<file path="config.mk">
export PLATFORM = asap7
export DESIGN_NAME = pong_logica
export DESIGN_NICKNAME = d
export VERILOG_FILES = /design/src/rtl/pong_logica.sv
export SDC_FILE = /design/constraint.sdc
export NUM_CORES = 1
export LEC_CHECK = 0
export BUFFER_PORTS_ARGS = -buffer_cell BUFx2_ASAP7_75t_R
export CORE_ASPECT_RATIO = 0.75
export CORE_MARGIN = 2
export CORE_UTILIZATION = 66
export CORNER = TC
export DETAILED_ROUTE_END_ITERATION = 8
export GPL_TIMING_DRIVEN = 0
export PLACE_DENSITY = 0.88
export SYNTH_ARGS = -nofsm -noshare
export SYNTH_HDL_FRONTEND = slang
export SYNTH_SLANG_ARGS = --single-unit
</file>
<file path="constraint.sdc">
# times in ps, capacitances in fF
create_clock -name clk -period 1260 [get_ports clk]
set_input_delay 126 -clock clk [delete_from_list [all_inputs] [get_ports clk]]
set_output_delay 126 -clock clk [all_outputs]
set_load 2 [all_outputs]
</file>
<file path="src/rtl/pong_logica.sv">
// pong_logica: per-frame Pong game-state engine (ball, paddles, scores and serve/play/point/game-over FSM)
module pong_logica #(
  parameter int TICK_DIV     = 833333,
  parameter int BALL_STEP    = 2,
  parameter int PAD_STEP     = 4,
  parameter int PAUSE_FRAMES = 60,
  parameter int MAX_SCORE    = 9
) (
  input  logic       clk,
  input  logic       reset,
  input  logic       btn_iu,
  input  logic       btn_id,
  input  logic       btn_du,
  input  logic       btn_dd,
  input  logic       btn_saque,
  output logic [9:0] posx,
  output logic [9:0] posy,
  output logic [9:0] posbarraiy,
  output logic [9:0] posbarrady,
  output logic [3:0] puntos_i,
  output logic [3:0] puntos_d,
  output logic       fin,
  output logic [1:0] estado
);
  typedef enum logic [1:0] {SERVE = 2'd0, PLAY = 2'd1, POINT = 2'd2, OVER = 2'd3} state_t;
  localparam int CW = (TICK_DIV > 1) ? $clog2(TICK_DIV) : 1;
  localparam int PW = (PAUSE_FRAMES > 1) ? $clog2(PAUSE_FRAMES) : 1;
  state_t        r_st;
  logic [CW-1:0] r_cnt;
  logic [PW-1:0] r_pause;
  logic [9:0]    r_x, r_y, r_pi, r_pd;
  logic [3:0]    r_si, r_sd;
  logic          r_fin, r_dx, r_dy;
  logic          w_tick, w_lhit, w_rhit, w_gl, w_gr, w_ndy, w_over;
  logic [10:0]   w_x, w_y, w_nx, w_ny, w_pi, w_pd;
  logic [9:0]    w_ybnd, w_npi, w_npd;
  function automatic logic [9:0] pad_move(input logic [9:0] p, input logic up, input logic dn);
    logic [10:0] w_p;
    w_p = {1'b0, p};
    if (up && !dn) return (w_p < 11'(PAD_STEP + 10)) ? 10'd10 : p - 10'(PAD_STEP);
    if (dn && !up) return (w_p + 11'(PAD_STEP) > 11'd370) ? 10'd370 : p + 10'(PAD_STEP);
    return p;
  endfunction
  // 11-bit position math keeps the subtractions from wrapping near the top/left borders
  always_comb begin
    w_tick = r_cnt == CW'(TICK_DIV - 1);
    w_x    = {1'b0, r_x};
    w_y    = {1'b0, r_y};
    w_pi   = {1'b0, r_pi};
    w_pd   = {1'b0, r_pd};
    w_nx   = r_dx ? w_x + 11'(BALL_STEP) : w_x - 11'(BALL_STEP);
    w_ny   = r_dy ? w_y + 11'(BALL_STEP) : w_y - 11'(BALL_STEP);
    w_ndy  = (w_ny < 11'd10) ? 1'b1 : (w_ny > 11'd458) ? 1'b0 : r_dy;
    w_ybnd = (w_ny < 11'd10) ? 10'd10 : (w_ny > 11'd458) ? 10'd458 : w_ny[9:0];
    w_lhit = !r_dx && (w_x + 11'd1 > 11'd40) && (w_nx + 11'd1 <= 11'd40) &&
             (w_y + 11'd11 >= w_pi) && (w_y + 11'd1 <= w_pi + 11'd100);
    w_rhit = r_dx && (w_x + 11'd11 < 11'd600) && (w_nx + 11'd11 >= 11'd600) &&
             (w_y + 11'd11 >= w_pd) && (w_y + 11'd1 <= w_pd + 11'd100);
    w_gl   = !w_lhit && !w_rhit && (w_nx <= 11'd10);
    w_gr   = !w_lhit && !w_rhit && (w_nx >= 11'd619);
    w_over = (r_si == 4'(MAX_SCORE)) || (r_sd == 4'(MAX_SCORE));
    w_npi  = pad_move(r_pi, btn_iu, btn_id);
    w_npd  = pad_move(r_pd, btn_du, btn_dd);
  end
  always_ff @(posedge clk or posedge reset) begin
    if (reset) begin
      r_st    <= SERVE;
      r_cnt   <= '0;
      r_pause <= '0;
      r_x     <= 10'd314;
      r_y     <= 10'd234;
      r_pi    <= 10'd190;
      r_pd    <= 10'd190;
      r_si    <= '0;
      r_sd    <= '0;
      r_fin   <= 1'b0;
      r_dx    <= 1'b1;
      r_dy    <= 1'b1;
    end else begin
      r_cnt <= w_tick ? '0 : r_cnt + 1'b1;
      if (w_tick) begin
        r_pi <= w_npi;
        r_pd <= w_npd;
        case (r_st)
          SERVE: if (btn_saque) begin
            r_st <= PLAY;
            r_dy <= 1'b1;
          end
          PLAY: begin
            r_dy <= w_ndy;
            if (w_gl || w_gr) begin
              r_st    <= POINT;
              r_pause <= '0;
              r_x     <= 10'd314;
              r_y     <= 10'd234;
              r_dx    <= w_gr;
              if (w_gl && r_sd < 4'(MAX_SCORE)) r_sd <= r_sd + 4'd1;
              if (w_gr && r_si < 4'(MAX_SCORE)) r_si <= r_si + 4'd1;
            end else begin
              r_x  <= w_lhit ? 10'd39 : w_rhit ? 10'd588 : w_nx[9:0];
              r_y  <= w_ybnd;
              r_dx <= w_lhit ? 1'b1 : w_rhit ? 1'b0 : r_dx;
            end
          end
          POINT: if (r_pause == PW'(PAUSE_FRAMES - 1)) begin
            r_st  <= w_over ? OVER : SERVE;
            r_fin <= w_over;
          end else begin
            r_pause <= r_pause + 1'b1;
          end
          OVER: if (btn_saque) begin
            r_st  <= SERVE;
            r_si  <= '0;
            r_sd  <= '0;
            r_fin <= 1'b0;
          end
        endcase
      end
    end
  end
  assign posx       = r_x;
  assign posy       = r_y;
  assign posbarraiy = r_pi;
  assign posbarrady = r_pd;
  assign puntos_i   = r_si;
  assign puntos_d   = r_sd;
  assign fin        = r_fin;
  assign estado     = r_st;
endmodule
</file>
<file path="asap7_excerpts/config.mk">
# From asap7/config.mk (excerpt)
# The design's config.mk overrides what is set with ?=.
export DONT_USE_CELLS          = *x1p*_ASAP7* *xp*_ASAP7*
export DONT_USE_CELLS          += SDF* ICG*
export IO_PLACER_H             ?= M4
export IO_PLACER_V             ?= M5
export MIN_ROUTING_LAYER       ?= M2
export MIN_CLK_ROUTING_LAYER   ?= M4
export MAX_ROUTING_LAYER       ?= M7
</file>
<file path="asap7_excerpts/tech.lef">
# From asap7/lef/asap7_tech_1x_201209.lef (excerpt)
LAYER M2
  TYPE ROUTING ;
  DIRECTION HORIZONTAL ;
  WIDTH 0.018 ;
  PITCH 0.045 0.036 ;
END M2
LAYER M3
  TYPE ROUTING ;
  DIRECTION VERTICAL ;
  PITCH 0.036 ;
  WIDTH 0.018 ;
END M3
LAYER M4
  TYPE ROUTING ;
  DIRECTION HORIZONTAL ;
  PITCH 0.048 ;
  WIDTH 0.024 ;
END M4
LAYER M5
  TYPE ROUTING ;
  DIRECTION VERTICAL ;
  PITCH 0.048 ;
  WIDTH 0.024 ;
END M5
LAYER M6
  TYPE ROUTING ;
  DIRECTION HORIZONTAL ;
  PITCH 0.064 ;
  WIDTH 0.032 ;
END M6
LAYER M7
  TYPE ROUTING ;
  DIRECTION VERTICAL ;
  PITCH 0.064 ;
  WIDTH 0.032 ;
  TYPE ROUTING ;
  DIRECTION VERTICAL ;
END M7
# From asap7/lef/asap7sc7p5t_28_R_1x_220121a.lef (excerpt)
SITE asap7sc7p5t
  CLASS CORE ;
  SIZE 0.054 BY 0.270 ;
END asap7sc7p5t
</file>
<file path="asap7_excerpts/setRC.tcl">
# From asap7/setRC.tcl (excerpt)
# Resistance in kohm and capacitance in fF, per um of wire. Final timing uses extracted values instead.
set_layer_rc -layer M2 -resistance 4.62311E-02 -capacitance 1.84542E-01
set_layer_rc -layer M3 -resistance 3.63251E-02 -capacitance 1.53955E-01
set_layer_rc -layer M4 -resistance 2.03083E-02 -capacitance 1.89434E-01
set_layer_rc -layer M5 -resistance 1.93005E-02 -capacitance 1.71593E-01
set_layer_rc -layer M6 -resistance 1.18619E-02 -capacitance 1.76146E-01
set_layer_rc -layer M7 -resistance 1.25311E-02 -capacitance 1.47030E-01
set_wire_rc -signal -resistance 3.23151E-02 -capacitance 1.73323E-01
set_wire_rc -clock -resistance 5.13971E-02 -capacitance 1.44549E-01
</file>
<file path="asap7_excerpts/cells.lib">
/* An excerpt, not the whole library; the values are those that the flow read. It holds, for a
   selection of cell families, the type with the most total area after synthesis (run 1). Some cells
   of the worst setup path after synthesis (run 1) are included. Delay tables are given for some
   arcs of that path. Of an arc's conditions, only those that set its delay on the path are kept.
   Units and nominal conditions, the same in each file, are given once. Everything else is left out.
   */
/* asap7/lib/NLDM/asap7sc7p5t_AO_RVT_TT_nldm_211120.lib.gz */
library (asap7sc7p5t_AO_RVT_TT_nldm_211120) {
  delay_model : table_lookup;
  capacitive_load_unit (1,ff);
  leakage_power_unit : "1pW";
  time_unit : "1ps";
  voltage_unit : "1V";
  nom_temperature : 25;
  nom_voltage : 0.7;
  operating_conditions (PVT_0P7V_25C) {
    process : 1;
    temperature : 25;
    voltage : 0.7;
  }
  lu_table_template (delay_template_7x7_x1) {
    variable_1 : input_net_transition;
    variable_2 : total_output_net_capacitance;
  }
  cell (AO21x1_ASAP7_75t_R) {
    area : 0.08748;
    leakage_power () {
      value : 121.333;
    }
    pin (Y) {
      direction : output;
      function : "(A1 * A2) + (B)";
      timing () {
        related_pin : "B";
        timing_sense : positive_unate;
        timing_type : combinational;
        when : "(!A1 * A2)";
        cell_fall (delay_template_7x7_x1) {
          index_1 ("5, 10, 20, 40, 80, 160, 320");
          index_2 ("0.72, 1.44, 2.88, 5.76, 11.52, 23.04, 46.08");
          values ( \
            "20.81, 23.8612, 29.1279, 38.7999, 57.5879, 94.9455, 169.559", \
            "22.0584, 25.1099, 30.3734, 40.0511, 58.8442, 96.2096, 170.819", \
            "24.6174, 27.6486, 32.9208, 42.6057, 61.4042, 98.7667, 173.379", \
            "28.9417, 32.0751, 37.433, 47.1668, 65.987, 103.329, 177.942", \
            "35.149, 38.4277, 43.9538, 53.8348, 72.8262, 110.203, 184.794", \
            "44.1108, 47.6239, 53.3742, 63.4855, 82.4563, 120.003, 194.66", \
            "57.3373, 61.3034, 67.5283, 77.9373, 96.9572, 134.506, 209.271" \
          );
        }
      }
    }
    pin (A1) {
      direction : input;
      capacitance : 0.556025;
    }
    pin (A2) {
      direction : input;
      capacitance : 0.57002;
    }
    pin (B) {
      direction : input;
      capacitance : 0.570737;
    }
  }
}
/* asap7/lib/NLDM/asap7sc7p5t_OA_RVT_TT_nldm_211120.lib.gz */
library (asap7sc7p5t_OA_RVT_TT_nldm_211120) {
  lu_table_template (delay_template_7x7_x1) {
    variable_1 : input_net_transition;
    variable_2 : total_output_net_capacitance;
  }
  cell (OA211x2_ASAP7_75t_R) {
    area : 0.11664;
    pin (Y) {
      direction : output;
      function : "(A1 * B * C) + (A2 * B * C)";
      timing () {
        related_pin : "B";
        timing_sense : positive_unate;
        timing_type : combinational;
        when : "(A1 * !A2 * C)";
        cell_rise (delay_template_7x7_x1) {
          index_1 ("5, 10, 20, 40, 80, 160, 320");
          index_2 ("1.44, 2.88, 5.76, 11.52, 23.04, 46.08, 92.16");
          values ( \
            "26.8818, 31.0281, 37.9467, 50.1632, 73.3095, 118.95, 209.947", \
            "28.1596, 32.3016, 39.224, 51.4423, 74.5994, 120.24, 211.237", \
            "30.5514, 34.6914, 41.607, 53.8302, 76.9886, 122.632, 213.629", \
            "35.2752, 39.3389, 46.2939, 58.5393, 81.6918, 127.335, 218.341", \
            "41.9264, 46.1961, 53.2508, 65.6439, 88.9359, 134.556, 225.561", \
            "51.2386, 55.7007, 62.8966, 75.3575, 98.6888, 144.629, 235.633", \
            "61.6495, 66.6284, 74.2375, 86.9493, 110.284, 155.894, 247.075" \
          );
        }
      }
    }
    pin (A1) {
      direction : input;
      capacitance : 0.488092;
    }
    pin (A2) {
      direction : input;
      capacitance : 0.516908;
    }
    pin (B) {
      direction : input;
      capacitance : 0.393812;
    }
    pin (C) {
      direction : input;
      capacitance : 0.404454;
    }
  }
}
/* asap7/lib/NLDM/asap7sc7p5t_SEQ_RVT_TT_nldm_220123.lib */
library (asap7sc7p5t_SEQ_RVT_TT_nldm_220123) {
  cell (DFFASRHQNx1_ASAP7_75t_R) {
    area : 0.37908;
    leakage_power () {
      value : 288.555;
    }
    pin (QN) {
      direction : output;
      function : "IQN";
    }
    pin (CLK) {
      direction : input;
      capacitance : 0.462899;
    }
    pin (D) {
      direction : input;
      capacitance : 0.561679;
    }
    pin (RESETN) {
      direction : input;
      capacitance : 0.73979;
    }
    pin (SETN) {
      direction : input;
      capacitance : 1.07945;
    }
    ff (IQN,IQNN) {
      clear : "!SETN";
      clocked_on : "CLK";
      next_state : "!D";
      preset : "!RESETN";
    }
  }
}
/* asap7/lib/NLDM/asap7sc7p5t_SIMPLE_RVT_TT_nldm_211120.lib.gz */
library (asap7sc7p5t_SIMPLE_RVT_TT_nldm_211120) {
  cell (XNOR2x2_ASAP7_75t_R) {
    area : 0.16038;
    leakage_power () {
      value : 236.537;
    }
    pin (Y) {
      direction : output;
      function : "(A * B) + (!A * !B)";
    }
    pin (A) {
      direction : input;
      capacitance : 0.972655;
    }
    pin (B) {
      direction : input;
      capacitance : 0.940348;
    }
  }
}
</file>
The excerpt's cells in the synthesized netlist (run 1):

Instances and area
* DFFASRHQNx1: count 77, total area 29.189 um2
* AO21x1: count 69, total area 6.036 um2
* XNOR2x2: count 31, total area 4.972 um2
* OA211x2: count 21, total area 2.449 um2
* other types (35): count 573, total area 53.931 um2
* total: count 771, total area 96.578 um2

Worst setup path after synthesis (run 1), arc by arc:

Ideal clock, no wire load.

* kind: flip-flop to flip-flop
* launch clock arrival: 0.0 ps

Arc by arc
* DFFASRHQNx1: arc CLK to QN, edge in and out rise to fall, input transition 0.0 ps, fanout 2, output load 2.53 fF, cell delay 63.3 ps, output arrival 63.3 ps
* BUFx2: arc A to Y, edge in and out fall to fall, input transition 35.6 ps, fanout 9, output load 6.79 fF, cell delay 39.0 ps, output arrival 102.3 ps
* INVx1: arc A to Y, edge in and out fall to rise, input transition 27.5 ps, fanout 9, output load 9.97 fF, cell delay 51.7 ps, output arrival 154.0 ps
* FAx1: arc CI to CON, edge in and out rise to fall, input transition 89.8 ps, fanout 3, output load 1.77 fF, cell delay 42.9 ps, output arrival 196.9 ps
* OA21x2: arc A2 to Y, edge in and out fall to fall, input transition 51.8 ps, fanout 1, output load 0.57 fF, cell delay 34.7 ps, output arrival 231.6 ps
* AO21x1: arc B to Y, edge in and out fall to fall, input transition 9.7 ps, fanout 2, output load 2.05 fF, cell delay 27.3 ps, output arrival 258.9 ps
* FAx1: arc CI to CON, edge in and out fall to rise, input transition 18.9 ps, fanout 1, output load 1.49 fF, cell delay 29.1 ps, output arrival 288.0 ps
* FAx1: arc CI to CON, edge in and out rise to fall, input transition 49.3 ps, fanout 1, output load 0.84 fF, cell delay 27.1 ps, output arrival 315.0 ps
* XNOR2x2: arc B to Y, edge in and out fall to rise, input transition 40.3 ps, fanout 1, output load 0.94 fF, cell delay 36.6 ps, output arrival 351.6 ps
* XNOR2x2: arc B to Y, edge in and out rise to fall, input transition 11.4 ps, fanout 3, output load 1.63 fF, cell delay 36.5 ps, output arrival 388.1 ps
* AND3x1: arc C to Y, edge in and out fall to fall, input transition 12.8 ps, fanout 2, output load 1.61 fF, cell delay 21.3 ps, output arrival 409.4 ps
* NAND2x1: arc B to Y, edge in and out fall to rise, input transition 14.0 ps, fanout 1, output load 0.39 fF, cell delay 10.0 ps, output arrival 419.3 ps
* OA211x2: arc B to Y, edge in and out rise to rise, input transition 12.1 ps, fanout 4, output load 2.98 fF, cell delay 33.0 ps, output arrival 452.4 ps
* AND3x1: arc C to Y, edge in and out rise to rise, input transition 21.0 ps, fanout 5, output load 3.31 fF, cell delay 38.1 ps, output arrival 490.5 ps
* AO21x1: arc A2 to Y, edge in and out rise to rise, input transition 35.0 ps, fanout 1, output load 0.40 fF, cell delay 22.7 ps, output arrival 513.2 ps
* AO22x1: arc B1 to Y, edge in and out rise to rise, input transition 9.0 ps, fanout 1, output load 0.56 fF, cell delay 20.6 ps, output arrival 533.8 ps

* data arrival time: 533.8 ps
* required time: 1239.2 ps
* setup slack: 705.4 ps

==> impl_metrics.csv, run 1 <==
group,metric,value,unit
run_status,outcome,"complete, no violations",
timing,skew,5.05,ps
finish,drive_gt1_share,33.2,%
synth,synth_seq_cells,77,
pwr,power.internal,0.0000647,W
finish,fillers,767,
placed_design,dp_slack,663,ps
detailed_routing,dr_total_vias,7990,
detailed_routing,dr.pass1.iters,4,
timing,setup_tns,0,ps
hold_path,whs_path_depth,1,
die,chipHeight,14.5,um
pwr,peakVddDrop,530,uV
grt,overflow,0,
detailed_routing,ant_nets,0,
timing,fin_crit_sh,48.3,%
die,rows,38,
timing,relSlewSlack,60.0,%
critical_path,crit_chain,"BUFx2 -> INVx1 -> FAx1 -> OA21x2 -> AO21x1 -> FAx1 -> FAx1 -> XNOR2x2 -> XNOR2x2 -> AND3x1 -> NAND2x1 -> OA211x2 -> AND3x1 -> AO21x1 -> AO22x1",
critical_path,r2r_slack,651,ps
clock_network,h-tree-depth,3,
die,core-area,142,um2
finish,final_cell_mix,"BUFx2, INVx1, DFFASRHQNx1, TIEHIx1, AO21x1",
clock_network,postCtsSetupBuffers,0,
timing,worst_pin_slew,128,ps
pwr,power_frac_seq,44.4,%
critical_path,slowest_delay,73,ps
timing,maxSlewViolCount,0,
synth,postSynthCellCount,771,
die,start_util,67.8,%
die,dieArea,260,um2
pwr,p_comb_share,7.4,%
critical_path,arrival,658,ps
critical_path,worst-path-stages,15,
finish,area_growth,12.1,%
pwr,p_leak,106,nW
clock_network,cts.clk_slew.worst_paths,26,ps
synth,yosys_warnings,1,
pwr,p_sw_share,33.6,%
timing,fmax,1.64,GHz
clock_network,cts_tree,"built",
synth,syn-cell-area,96.6,um2
grt,grt_pass1_vias,7098,
pwr,clkPwrFrac,48.2,%
clock_network,cts-root-buf,"BUFx4",
detailed_routing,viasPerCell,8.02,
placed_design,place_congestion,0.652,
clock_network,numClockSinks,77,
die,ios,58,
synth,async_flop_share,100,%
clock_network,numCtsBuffers,9,
grt,grt_max_degree,43,
pwr,power_density,901,mW/mm2
clock_network,cts_resized,0,
critical_path,rr_worst_depth,15,
hold_path,hp-start,"r_cnt[19]",
critical_path,cpMostUsedCell,"FAx1",
synth,ys_seq_area_share,30.2,%
placed_design,hpwl,1640,um
pwr,power.switching,0.0000328,W
finish,num-nets-final,927,
clock_network,clock_latency,66,ps
timing,hold_violations,0,
synth,avgSynthCellArea,0.125,um2
grt,gr-usage-all-layers,9.64,%
timing,period_needed,609,ps
timing,rsz0062_at_grt,"no",
placed_design,portBuffers,55,
critical_path,reg2reg_from,"r_dy",
critical_path,crit_type,"reg -> reg",
die,die_w,18.0,um
critical_path,slowest_stage,"DFFASRHQNx1",
hold_path,hold_path_end,"r_cnt[19]",
finish,n_antenna_cell,0,
hold_path,hp-class,"reg -> reg",
detailed_routing,drc_errors,0,
finish,layout_commonest_cell,"BUFx2",
critical_path,cp-end-kind,"flop",
critical_path,r2r_end,"posy[4]",
critical_path,worst_setup_path_start_kind,"flop",
synth,ys.flop_type,"DFFASRHQNx1",
critical_path,critPathTopFamily,"compound AO/OA/AOI/OAI gates",
critical_path,cp_max_fo,9,
timing,layout_setup_ws,651,ps
clock_network,cts_buffer_depth,2,
critical_path,path_buf_inv,2,
critical_path,worstPathRequired,1309,ps
flow_run,drv_cap,0,
detailed_routing,drt_wl_total,2120,um
synth,ys_types,39,
clock_network,postCtsHoldBufs,0,
grt,grt_pass1_wl,3390,um
detailed_routing,wl_per_cell,2.12,um
detailed_routing,detail_route.iter0.violations,229,
timing,setup_viol,0,
[power groups by stage]
| stage | clock network, W | logic [W] | registers (W) |
|---|---|---|---|
| after global placement | 0 | 0.00000646 | 0.0000449 |
| after detailed placement | 0 | 0.00000704 | 0.0000448 |
| after CTS | 0.0000471 | 0.00000705 | 0.0000433 |
| after floorplan | 0 | 0.00000549 | 0.0000449 |
| after global routing | 0.0000493 | 0.00000765 | 0.0000433 |
| final | 0.0000470 | 0.00000719 | 0.0000433 |
[metrics by stage]
step,power (W),std cells,util [%],area [um2],hold slack (ps)
after floorplan,0.0000504,848,-,99.9,54.7
after global placement,0.0000514,979,74.6,106,56.5
after detailed placement,0.0000519,980,74.9,107,58.3
after CTS,0.0000975,996,76.0,108,57.2
after global routing,0.000100,996,76.0,108,59.0
final,0.0000976,996,76.0,108,57.1
[routing by layer]
layer	routed length [um]	global-route usage, %	vias to the layer above	share of wire [%]
M1	-	-	2916	-
M4	267	2.46	60	13
M2	734	22.9	4310	35
M3	1070	19.7	704	51
M7	0	0	-	0
M6	0	0	0	0
M5	41	1.76	0	1.9
[sequential cells by signal, indices dropped and copies added (netlist names)]
| signal | cells |
|---|---|
| fin | 1 |
| posbarraiy | 10 |
| r_dy | 1 |
| r_cnt | 20 |
| posy | 8 |
| estado | 2 |
| posx | 10 |
| r_dx | 1 |
| posbarrady | 10 |
| puntos_d | 4 |
| puntos_i | 4 |
| r_pause | 6 |
[cell usage after synthesis, drive strengths merged, types with 13 or more instances]
cell type,instances,area [um2]
OR2,17,1.49
NAND2,31,2.71
AND4,19,1.94
NOR2,33,2.89
AND3,49,4.29
BUF,52,3.79
AO32,15,1.75
OR4,13,1.33
AOI21,23,2.68
OA211,21,2.45
OA21,35,3.57
XNOR2,32,5.15
AND2,46,4.02
OR3,36,3.15
INV,87,3.81
DFFASRHQN,77,29.2
OAI21,30,3.50
AO21,69,6.04
[kinds of logic after synthesis]
| group | synth area share [%] |
|---|---|
| AO/OA/AOI/OAI | 27.2 |
| XOR/XNOR | 7.32 |
| adder cells (fa/ha/maj) | 2.28 |
| buffers and inverters | 7.87 |
| flip-flops | 30.2 |
| other | 0.0906 |
| AND/OR/NAND/NOR | 25.0 |
[worst max-delay path by stage]
stage	startpoint	to	slack, ps
5_1_grt	r_dy	posy[4]	640
4_1_cts	r_dy	posy[4]	659
6_report	r_dy	posy[4]	651
2_1_floorplan	r_dy	posy[4]	705
3_3_place_gp	r_dy	posy[4]	675
3_5_place_dp	r_dy	posy[4]	663
[final cells by class]
cell class,count,area [um2],area share (%)
plain buffers,52,3.79,3.50
clock buffers,12,1.27,1.17
clock inverters,4,0.379,0.350
inverters,87,3.83,3.54
multi-input cells,553,59.7,55.1
flip-flops and latches,77,29.2,27.0
well taps,76,2.22,2.05
tie cells,79,3.46,3.19
repair buffers,56,4.45,4.11
Note: power is estimated with default switching activity, not from simulation.
==> run 2: changes to the inputs <==
- ABC_AREA: not set -> 1
- CORE_UTILIZATION: 66 -> 56
- PLACE_DENSITY: 0.88 -> 0.8
- clock period: 1260 -> 520 ps (I/O delays scaled with it)
==> impl_metrics.csv, run 2 <==
group,metric,value,unit
run_status,outcome,"complete, no violations",
timing,rsz0062_at_grt,"no",
pwr,power.switching,0.0000791,W
synth,synth_xor_area_share,9.06,%
finish,seq_area,29.2,um2
finish,utilization,64.6,%
pwr,clkPwrFrac,50.0,%
detailed_routing,viasPerCell,7.06,
finish,final_cell_mix,"INVx1, NOR2x1, NAND2x1",
detailed_routing,wl_per_cell,1.87,um
synth,ys_top_cells_by_area,"DFFASRHQNx1, OAI21x1, NOR2x1",
grt,grt_pass1_vias,7016,
synth,syn-cell-area,105,um2
synth,yosysTopAreaCell,"DFFASRHQNx1",
clock_network,cts-root-buf,"BUFx4",
critical_path,cp_max_fo,10,
critical_path,rr_worst_depth,14,
synth,ys_types,43,
finish,num-nets-final,1040,
die,start_util,57.5,%
pwr,p_comb_share,6.8,%
synth,synth_seq_cells,77,
grt,grt_pass1_wl,3370,um
finish,drive_gt1_share,25.6,%
critical_path,crit_chain,"BUFx2 -> INVx2 -> FAx1 -> AND3x1 -> OA21x2 -> FAx1 -> INVx1 -> OR3x1 -> OR3x1 -> NOR2x1 -> NOR2x1 -> NAND2x1 -> AND3x1 -> NOR2x1",
critical_path,worstPathRequired,583,ps
critical_path,cp-end-kind,"flop",
clock_network,numClockSinks,77,
finish,regMostFlops,"r_cnt",
timing,setup_viol,0,
flow_run,drv_cap,0,
die,ios,58,
synth,yosys_warnings,1,
synth,avgSynthCellArea,0.120,um2
grt,overflow,0,
critical_path,crit_type,"reg -> reg",
critical_path,r2r_end,"r_dy",
clock_network,numCtsBuffers,9,
clock_network,h-tree-depth,3,
timing,hold_violations,0,
timing,worst_pin_slew,118,ps
detailed_routing,dr_total_vias,7899,
pwr,power.internal,0.000158,W
pwr,power_frac_seq,43.1,%
finish,final_cells,1119,
clock_network,clock_latency,68,ps
critical_path,slowest_stage,"DFFASRHQNx1",
finish,area_growth,12.4,%
synth,async_flop_share,100,%
placed_design,portBuffers,55,
detailed_routing,ant_nets,0,
timing,maxSlewViolCount,0,
grt,gr-usage-all-layers,8.09,%
detailed_routing,drc_errors,0,
critical_path,reg2reg_from,"r_dy",
placed_design,place_inst,1099,
timing,relSlewSlack,63.1,%
pwr,p_leak,115,nW
finish,fillers,1037,
critical_path,slowest_delay,71,ps
critical_path,r2r_slack,23,ps
placed_design,place_congestion,0.569,
critical_path,critPathTopFamily,"simple AND/OR/NAND/NOR gates",
hold_path,hp-class,"in -> async",
detailed_routing,drt_wl_total,2100,um
finish,largest_reg_flops,20,
die,dieArea,315,um2
synth,yosysTopAreaCellShare,27.7,%
timing,fin_crit_sh,95.7,%
finish,layout_commonest_cell,"INVx1",
clock_network,cts_buffer_depth,2,
die,core-area,183,um2
critical_path,path_buf_inv,3,
critical_path,arrival,560,ps
critical_path,cpMostUsedCell,"NOR2x1",
detailed_routing,detail_route.iter0.violations,188,
synth,synth_fa_ha_area_share,0.970,%
synth,yosys.area_share.simple,29.0,%
synth,ys.flop_type,"DFFASRHQNx1",
clock_network,cts_tree,"built",
synth,synth_comb_area_leader,"simple AND/OR/NAND/NOR gates",
synth,yosysMostFrequentCell,"INVx1",
timing,skew,5.76,ps
grt,grt_max_degree,33,
timing,period_needed,497,ps
synth,synth_common_cells,"INVx1, NOR2x1, NAND2x1",
finish,multi_input_area,66.8,um2
synth,ys_seq_area_share,27.7,%
die,rows,43,
clock_network,cts.clk_slew.worst_paths,26,ps
die,die_w,19.8,um
detailed_routing,dr.pass1.iters,4,
synth,synth_compound_area_share,24.5,%
pwr,p_sw_share,33.4,%
timing,fmax,2.01,GHz
placed_design,hpwl,1700,um
pwr,peakVddDrop,1180,uV
finish,n_antenna_cell,0,
die,chipHeight,15.9,um
synth,postSynthCellCount,879,
pwr,power_density,2000,mW/mm2
critical_path,worst_setup_path_start_kind,"flop",
run 2: cell count changes after synthesis, sizes merged, moves of 13 or more:
| cell | delta |
|---|---|
| NAND2 | +54 |
| AND3 | -14 |
| OAI21 | +43 |
| OA211 | -16 |
| XNOR2 | -19 |
| INV | +60 |
| AOI21 | +18 |
| NOR2 | +66 |
| OR3 | -22 |
| OR2 | -13 |
| XOR2 | +34 |
| BUF | -24 |
run 2: how the worst max path moves through the flow:
stage,to,cells after the start,start
5_1_grt,r_dy,14,r_dy
4_1_cts,r_dy,14,r_dy
2_1_floorplan,posy[3],12,r_dy
6_report,r_dy,14,r_dy
3_3_place_gp,posy[1],12,r_dy
3_5_place_dp,posy[1],12,r_dy
run 2: timing repair:
item                                    CTS  global route
resized for setup                         1             0
setup buffers                             3             0
endpoints found under the hold margin    15             0
endpoints found under the setup margin    3             0
hold buffers                              1             0
run 2: cell families after synthesis:
logic type                 Yosys count
and+or+nand+nor                    327
other                                2
xor gates and xnor gates            59
buffers and inverters              175
DFF                                 77
AOI/OAI and AO/OA                  234
adders and majority gates            5
run 2: power groups by stage:
stage / clock network [W] / logic (W) / registers (W)
after detailed placement: 0 / 0.0000158 / 0.000106
after global routing: 0.000127 / 0.0000173 / 0.000102
final: 0.000118 / 0.0000162 / 0.000102
after CTS: 0.000121 / 0.0000160 / 0.000102
after global placement: 0 / 0.0000141 / 0.000106
after floorplan: 0 / 0.0000117 / 0.000106
run 2: final cells by class:
class                   count  area share [%]
clock inverters             5           0.752
multi-input cells         625            56.5
plain buffers              28            2.16
tie cells                  79            2.92
repair buffers             61            4.21
well taps                  86            2.12
flip-flops and latches     77            24.7
clock buffers              11            1.10
inverters                 147            5.56
run 2: routing by layer:
layer,GRT usage (%),wire (um)
M6,0,0
M2,20.2,858
M3,15.7,998
M7,0,0
M5,1.34,46
M4,2.00,191
run 2: through the flow:
step                setup TNS (ps)  total power (W)  instance area, um2  setup WS [ps]  hold WS (ps)
global route                     0         0.000246                 118           5.54          6.93
detailed placement           -39.4         0.000121                 116          -13.9          56.5
global placement             -32.4         0.000120                 115          -13.1          55.3
CTS                              0         0.000239                 118           25.5          9.29
floorplan                        0         0.000117                 109           27.4          53.6
finish                           0         0.000237                 118           22.6          9.71
run 2: worst reg2reg max path, stage delays in order, from the launching register on:
cell	delay [ps]
DFFASRHQNx1	71
BUFx2	45
INVx2	32
FAx1	42
AND3x1	31
OA21x2	25
FAx1	55
INVx1	22
OR3x1	32
OR3x1	35
NOR2x1	15
NOR2x1	24
NAND2x1	24
AND3x1	30
NOR2x1	11
==> run 3: changes to the inputs <==
--- a/config.mk
+++ b/config.mk
@@ -15,4 +15,5 @@
 export GPL_TIMING_DRIVEN = 0
 export PLACE_DENSITY = 0.8
+export SKIP_CTS_REPAIR_TIMING = 1
 export SYNTH_ARGS = -nofsm -noshare
 export SYNTH_HDL_FRONTEND = slang
==> constraint.sdc (replaced) <==
# times in ps, capacitances in fF
create_clock -name clk -period 520 [get_ports clk]
set_input_delay 26 -clock clk [delete_from_list [all_inputs] [get_ports clk]]
set_output_delay 26 -clock clk [all_outputs]
set_load 2 [all_outputs]
==> impl_metrics.csv, run 3 (synthesis gave the netlist of run 2 again) <==
group,metric,value,unit
run_status,outcome,"complete, no violations",
finish,regMostFlops,"r_cnt",
finish,layout_commonest_cell,"INVx1",
detailed_routing,drt_wl_total,2090,um
finish,drive_gt1_share,25.7,%
placed_design,hpwl,1700,um
detailed_routing,detail_route.iter0.violations,190,
critical_path,worstPathRequired,583,ps
flow_run,drv_cap,0,
grt,overflow,0,
timing,fmax,2.01,GHz
detailed_routing,dr_wl_m4,201,um
placed_design,dpl_cell_area,116,um2
clock_network,h-tree-depth,3,
die,chipHeight,15.9,um
die,start_util,57.5,%
grt,grtUsagem4,2.00,%
grt,grt_pass1_vias,7003,
finish,final_cell_mix,"INVx1, NOR2x1, NAND2x1, BUFx2",
critical_path,worst_setup_path_start_kind,"flop",
detailed_routing,wl_per_cell,1.87,um
finish,fillers,1040,
hold_path,hp-class,"in -> reg",
timing,holdWs,5.48,ps
timing,fin_crit_sh,95.9,%
detailed_routing,dr_total_vias,7917,
grt,gr-usage-all-layers,8.08,%
critical_path,crit_type,"reg -> reg",
clock_network,cts_tree,"built",
die,die_w,19.8,um
detailed_routing,viasPerCell,7.06,
die,rows,43,
critical_path,cp-end-kind,"flop",
timing,worst_pin_slew,116,ps
hold_path,whs_path_depth,4,
die,core-area,183,um2
detailed_routing,ant_nets,0,
critical_path,rr_worst_depth,14,
clock_network,numClockSinks,77,
pwr,peakVddDrop,1190,uV
critical_path,cp_max_fo,10,
grt,busiest_layer,"M2",
clock_network,cts-root-buf,"BUFx4",
finish,multi_input_area,66.8,um2
timing,period_needed,499,ps
placed_design,portBuffers,55,
clock_network,clock_latency,68,ps
timing,rsz0062_at_grt,"no",
detailed_routing,dr.pass1.iters,4,
clock_network,cts_buffer_depth,2,
timing,layout_setup_ws,21.4,ps
finish,num-nets-final,1042,
clock_network,cts.clk_slew.worst_paths,25,ps
critical_path,arrival,562,ps
pwr,power,0.000238,W
finish,n_antenna_cell,0,
die,ios,58,
finish,area_growth,12.6,%
finish,stdcell_area,118,um2
pwr,p_leak,114,nW
detailed_routing,drc_errors,0,
clock_network,numCtsBuffers,9,
grt,use_m2,20.2,%
grt,use_m3,15.7,%
die,dieArea,315,um2
timing,setup_viol,0,
detailed_routing,m3WireLength,996,um
placed_design,dp_slack,-13.9,ps
pwr,power_density,2010,mW/mm2
timing,relSlewSlack,63.6,%
grt,grt_max_degree,33,
timing,hold_violations,0,
finish,largest_reg_flops,20,
finish,seq_area,29.2,um2
detailed_routing,m2_length,851,um
timing,maxSlewViolCount,0,
grt,grt_pass1_wl,3370,um
timing,skew,6.02,ps
placed_design,place_congestion,0.569,
-- run 3: cell count changes in the layout (fill, tap and decap cells not counted), sizes merged --
cell,previous run,this run
BUF,100,102
-- run 3: metal layers --
metal	vias to the layer above	share of wire, %
M7	-	0
M6	0	0
M5	0	2.1
M4	58	9.6
M3	458	48
M2	4347	41
M1	3054	-
-- run 3: path summary, 6_finish.rpt --
| path | to | slack (ps) | start |
|---|---|---|---|
| setup / recovery | r_dy | 21 | r_dy |
| hold / removal | posbarrady[4] | 5 | btn_dd |
| setup reg to reg | r_dy | 21 | r_dy |
| hold reg to reg | posbarrady[0] | 56 | posbarrady[0] |
| max in group asynchronous | posx[3] | 386 | reset |
| min in group asynchronous | puntos_i[0] | 18 | reset |
-- run 3: cell type report --
cell class | instances | share of cell area [%]
multi-input cells | 625 | 56.5
flip-flops and latches | 77 | 24.6
inverters | 147 | 5.55
repair buffers | 63 | 4.31
tie cells | 79 | 2.92
plain buffers | 28 | 2.15
well taps | 86 | 2.12
clock buffers | 11 | 1.10
clock inverters | 5 | 0.751
-- run 3: report_power, final --
part	total, W	leakage (nW)	internal [W]	switching [W]
logic	0.0000167	101	0.00000487	0.0000117
registers	0.000102	11.6	0.000102	0
clock network	0.000119	2.19	0.0000510	0.0000681
total	0.000238	114	0.000158	0.0000798
-- run 3: critical path, cell delays in order, from the launching register on --
cell and delay (ps):
DFFASRHQNx1 73, BUFx2 44, INVx2 33, FAx1 36, OR3x1 35, OA21x2 22, FAx1 31, FAx1 53
BUFx3 28, OR3x1 34, NOR2x1 15, NOR2x1 24, NAND2x1 24, AND3x1 30, NOR2x1 10
-- run 3: per-stage QoR --
step                std cells  TNS, ps  util, %
finish                   1121        0     64.7
floorplan                 956        0        -
detailed placement       1099    -39.4     63.2
CTS                      1115    -40.1     64.4
global placement         1097    -32.4     62.9
global route             1121        0     64.7
